===== src/rtl/cpu_types.sv =====
// Shared pipeline types: the inter-stage status record and register-address helpers.
package cpu_types;

  localparam int DATA_W = 32;
  localparam int ADDR_W = 5;

  typedef logic [ADDR_W-1:0] reg_addr_t;

  localparam reg_addr_t REG_ZERO = 5'd0;

  typedef struct packed {
    logic            valid;
    reg_addr_t       address;
    logic [DATA_W-1:0] data;
  } wb_data_t;

  typedef struct packed {
    logic        valid;
    logic        ready;
    logic [31:0] pc;
    logic [31:0] instruction;
    wb_data_t    data;
  } stage_status_t;

  // Idle trace record; ready stays high because this stage never stalls.
  localparam stage_status_t STAGE_IDLE = '{
    valid:       1'b0,
    ready:       1'b1,
    pc:          32'd0,
    instruction: 32'd0,
    data:        '0
  };

  function automatic logic writes_reg(input stage_status_t s);
    return s.valid & s.data.valid & (s.data.address != REG_ZERO);
  endfunction

endpackage


===== src/rtl/reg_file.sv =====
// Architectural register file: x0 reads as zero, one synchronous write port,
// two asynchronous read ports with optional same-cycle write bypass.
module reg_file
  import cpu_types::*;
#(
  parameter int XLEN         = 32,
  parameter int REG_COUNT    = 32,
  parameter bit WRITE_BYPASS = 1'b1
) (
  input  logic            clk,
  input  logic            rst_n,
  input  logic            we,
  input  reg_addr_t       waddr,
  input  logic [XLEN-1:0] wdata,
  input  reg_addr_t       a1,
  input  reg_addr_t       a2,
  output logic [XLEN-1:0] rd1,
  output logic [XLEN-1:0] rd2
);

  localparam int              AW        = (REG_COUNT > 1) ? $clog2(REG_COUNT) : 1;
  localparam logic [ADDR_W:0] REG_LIMIT = (ADDR_W + 1)'(REG_COUNT);

  // Entry 0 is never stored; address 0 is decoded to a constant zero on read.
  logic [XLEN-1:0] regs_reg [1:REG_COUNT-1];

  reg_addr_t       rd_addr [2];
  logic [XLEN-1:0] rd_data [2];
  logic            write_ok;

  function automatic logic in_range(input reg_addr_t a);
    return {1'b0, a} < REG_LIMIT;
  endfunction

  assign write_ok = we && (waddr != REG_ZERO) && in_range(waddr);

  always_ff @(posedge clk or negedge rst_n) begin
    if (!rst_n) begin
      for (int i = 1; i < REG_COUNT; i++) begin
        regs_reg[i] <= '0;
      end
    end else if (write_ok) begin
      regs_reg[waddr[AW-1:0]] <= wdata;
    end
  end

  assign rd_addr[0] = a1;
  assign rd_addr[1] = a2;

  generate
    for (genvar gi = 0; gi < 2; gi++) begin : g_read
      assign rd_data[gi] =
        ((rd_addr[gi] == REG_ZERO) || !in_range(rd_addr[gi])) ? '0 :
        (WRITE_BYPASS && write_ok && (rd_addr[gi] == waddr)) ? wdata :
        regs_reg[rd_addr[gi][AW-1:0]];
    end
  endgenerate

  assign rd1 = rd_data[0];
  assign rd2 = rd_data[1];

endmodule


===== src/rtl/register_writeback.sv =====
// Writeback stage: commits memory-stage results to the register file and
// keeps cycle/retire counters plus a one-cycle retire trace.
module register_writeback
  import cpu_types::*;
#(
  parameter int XLEN         = 32,
  parameter int REG_COUNT    = 32,
  parameter bit WRITE_BYPASS = 1'b1
) (
  input  logic            clk,
  input  logic            rst_n,
  input  stage_status_t   stage_in,
  output stage_status_t   stage_out,
  input  logic [4:0]      reg_a1,
  input  logic [4:0]      reg_a2,
  output logic [XLEN-1:0] reg_rd1,
  output logic [XLEN-1:0] reg_rd2,
  output logic [63:0]     cycle_count,
  output logic [63:0]     retired_count,
  output logic            retire_valid,
  output logic [31:0]     retire_pc
);

  logic            we;
  logic [XLEN-1:0] wdata;

  logic [63:0]     cycle_count_reg;
  logic [63:0]     cycle_count_next;
  logic [63:0]     retired_count_reg;
  logic [63:0]     retired_count_next;
  stage_status_t   trace_reg;
  stage_status_t   trace_next;

  assign we    = writes_reg(stage_in);
  assign wdata = XLEN'(stage_in.data.data);

  reg_file #(
    .XLEN        (XLEN),
    .REG_COUNT   (REG_COUNT),
    .WRITE_BYPASS(WRITE_BYPASS)
  ) u_reg_file (
    .clk  (clk),
    .rst_n(rst_n),
    .we   (we),
    .waddr(stage_in.data.address),
    .wdata(wdata),
    .a1   (reg_a1),
    .a2   (reg_a2),
    .rd1  (reg_rd1),
    .rd2  (reg_rd2)
  );

  // Every valid record retires, including stores and branches with no register result.
  always_comb begin
    cycle_count_next   = cycle_count_reg + 64'd1;
    retired_count_next = retired_count_reg + (stage_in.valid ? 64'd1 : 64'd0);
    trace_next         = stage_in.valid ? stage_in : STAGE_IDLE;
    trace_next.ready   = 1'b1;
  end

  always_ff @(posedge clk or negedge rst_n) begin
    if (!rst_n) begin
      cycle_count_reg   <= '0;
      retired_count_reg <= '0;
      trace_reg         <= STAGE_IDLE;
    end else begin
      cycle_count_reg   <= cycle_count_next;
      retired_count_reg <= retired_count_next;
      trace_reg         <= trace_next;
    end
  end

  assign stage_out     = trace_reg;
  assign retire_valid  = trace_reg.valid;
  assign retire_pc     = trace_reg.pc;
  assign cycle_count   = cycle_count_reg;
  assign retired_count = retired_count_reg;

endmodule

===== config.mk =====
export PLATFORM = asap7
export DESIGN_NAME = register_writeback
export DESIGN_NICKNAME = d
export VERILOG_FILES = /design/src/rtl/cpu_types.sv /design/src/rtl/reg_file.sv /design/src/rtl/register_writeback.sv
export SDC_FILE = /design/constraint.sdc
export NUM_CORES = 2
export LEC_CHECK = 0
export BUFFER_PORTS_ARGS = -buffer_cell BUFx2_ASAP7_75t_R
export CAP_MARGIN = 20
export CORE_ASPECT_RATIO = 1.1
export CORE_MARGIN = 1
export CORE_UTILIZATION = 65
export CORNER = TC
export DETAILED_ROUTE_END_ITERATION = 10
export GPL_ROUTABILITY_DRIVEN = 0
export PLACE_DENSITY = 0.85
export SLEW_MARGIN = 20
export SYNTH_ARGS = -nofsm -noshare
export SYNTH_HDL_FRONTEND = slang
export SYNTH_SLANG_ARGS = --single-unit

===== constraint.sdc =====
# times in ps, capacitances in fF
create_clock -name clk -period 1020 [get_ports clk]
set_clock_uncertainty 20 [all_clocks]
set_input_delay 153 -clock clk [delete_from_list [all_inputs] [get_ports clk]]
set_output_delay 153 -clock clk [all_outputs]
set_load 10 [all_outputs]

==> impl_metrics.ini <==
[logic_synthesis]
synthTopCellsByCount = 1691 x AO21x1, 1223 x DFFASRHQNx1, 1079 x NOR2x1
synth_ff_type = DFFASRHQNx1
ys_types = 32
ys_ff_latch = 1223
synthesis.area_um2 = 1064
synth_cells = 7875
syn_area_per_cell_um2 = 0.1351
netlist.area_leader.share_pct = 43.59
yosys_warnings = 1
seq_area_frac_synth_pct = 43.59
async_flop_share_pct = 100.0
yosysTopAreaCell = DFFASRHQNx1
synthTopCellsByArea = DFFASRHQNx1 44%, AO21x1 14%, NOR2x1 8.9%
synth.most_common_cell = AO21x1

[timing]
tightest_slew_ps = 432.2
whs_ps = 15.00
relSlewSlack_pct = -35.07
rsz0062_at_grt = false
slew_viol_final = 154
min_period_ps = 841.7
finalCritPeriodShare_pct = 82.52
timing.final.hold_violations = 0
fin_setup_tns_ps = 0
setup_viol = 0
fmax_mhz = 1188

[grt]
first_global_vias = 70980
grt_start_max_net_pins = 251
gr-usage-all-layers_pct = 18.33
grt_pass1_wl_um = 41460
grt_overflow = 0

[placed_design]
dpl_cell_area_um2 = 1120
portBuffers = 442
hpwl_um = 17040

[outcome]
status = finished with violations
violations = max-slew violations

[die]
pin_count = 445
core_area_um2 = 1622
dieArea_um2 = 1802
rows = 156
die_y_um = 44.43
die_w_um = 40.57
start_util_pct = 65.59

[layout]
finalInstanceArea_um2 = 1154
fillerInstances = 8024
seq_area_um2 = 463.6
antenna_cells = 0
largest_register_ffs = 992
fin_nets = 9108
drive_gt1_share_pct = 25.90
area_growth_pct = 8.484
multiInputGateArea_um2 = 521.9
post-route-util_pct = 71.15

[pwr]
power.density_nw_per_um2 = 3576
ir_drop_mv = 2.203
total_leakage_power_nw = 786.2
power.total_mw = 4.126

[hold_path]
hp-class = in -> async

[setup_path]
cp_max_fo = 97
crit_required_ps = 847
arrival_ps = 669
start_kind = input port
rr_worst_depth = 6
crit_path_end_kind = output port
timing_worst_setup_path_type = in -> out

[clock_tree]
post_cts_resized = 0
cts.sinks = 1223
ctsHoldBuffers = 0
worst_setup_hold_path_clk_slew_ps = 18
cts_tree = built
clockBufferDepth = 3
h-tree-depth = 3
cts_setup_buffers = 0
clk_latency_ps = 112
cts_buffers = 68
cts-root-buf = BUFx8

[run]
cap_violations = 0

[drt]
vias_per_cell = 8.517
wl_per_cell_um = 2.991
routed_wl_um = 28220
post-route-drc-count = 0
ant_nets = 0
drt_pass1_iterations = 4
drt_iter0_markers = 2384
vias = 80370
wl_m4_um = 5781
wl_m2_um = 7688
wl_m3_um = 13800
-- cells in the final DEF (no fill, tap or decap), types with 7 or more instances in the layout --
master          n
AND2x2        695
AND3x1         22
AND4x1          7
AO21x1       1691
AOI211x1       60
AOI21x1       137
BUFx10         18
BUFx16f        62
BUFx2         446
BUFx24         13
BUFx3         104
BUFx6f         31
BUFx8          21
DFFASRHQNx1  1223
INVx1         481
INVx3           7
INVx4          10
NAND2x1       406
NOR2x1       1079
OA211x2       526
OA21x2         82
OA222x2        58
OA22x2         66
OAI21x1        14
OAI22x1        64
OR2x2          90
OR3x1          70
OR4x1         191
OR5x1          26
TIEHIx1      1224
XNOR2x2        87
XOR2x2          7
-- worst max-delay path: stages --
cell and delay (ps):
BUFx8 38, BUFx10 63, BUFx24 54, OA211x2 72
OA21x2 26, OR4x1 35, OA211x2 38, OA22x2 31
BUFx2 38
-- kinds of logic (layout without fill, tap and decap cells) --
logic type             Yosys count  after routing  synth area share (%)
AO/OA/AOI/OAI                 2700           2700                 25.89
buffers and inverters         1260           1208                 7.343
AND/OR/NAND/NOR               2594           2594                 21.71
flip-flops                    1223           1223                 43.59
other                            1           1224              0.004112
XOR/XNOR                        97             97                 1.467
-- routing by layer --
metal | global-route usage [%] | part of all wire, % | vias to the layer above
M7 | 0 | 0 | -
M6 | 0.1729 | 0.16 | 0
M5 | 4.060 | 3.2 | 29
M4 | 6.385 | 20 | 771
M3 | 37.87 | 49 | 8621
M2 | 41.92 | 27 | 43360
M1 | - | - | 27590
-- worst paths after layout --
kind,startpoint,end,slack (ps)
min in group clk,stage_in[38],stage_out[38],39
max,reg_a1[0],reg_rd1[29],178
min reg2reg,cycle_count[0],cycle_count[0],42
min,rst_n,retired_count[27],15
max in group asynchronous,rst_n,u_reg_file.regs_reg[353],682
max reg2reg,cycle_count[0],cycle_count[48],573
-- metrics by stage --
stage          setup slack [ps]  std cells
6_report                  178.3       9437
2_1_floorplan             379.5       9098
3_5_place_dp              229.0       9298
3_3_place_gp              227.8       9290
4_1_cts                   228.3       9422
5_1_grt                   182.9       9437
-- report_power, final --
group / switching (mW) / internal, mW / total, mW
Clock: 0.514 / 0.535 / 1.05
Sequential: 0.245 / 1.58 / 1.83
Combinational: 0.613 / 0.633 / 1.25
-- cell type report --
type	count	area share, %
Clock inverter	21	0.1996
Inverter	489	1.874
Tap cell	391	0.9881
Timing Repair Buffer	595	4.658
Tie cell	1224	4.640
Clock buffer	103	2.234
Multi-Input combinational cell	5391	45.23
Sequential cell	1223	40.18
(Power assumes the default switching activity.)
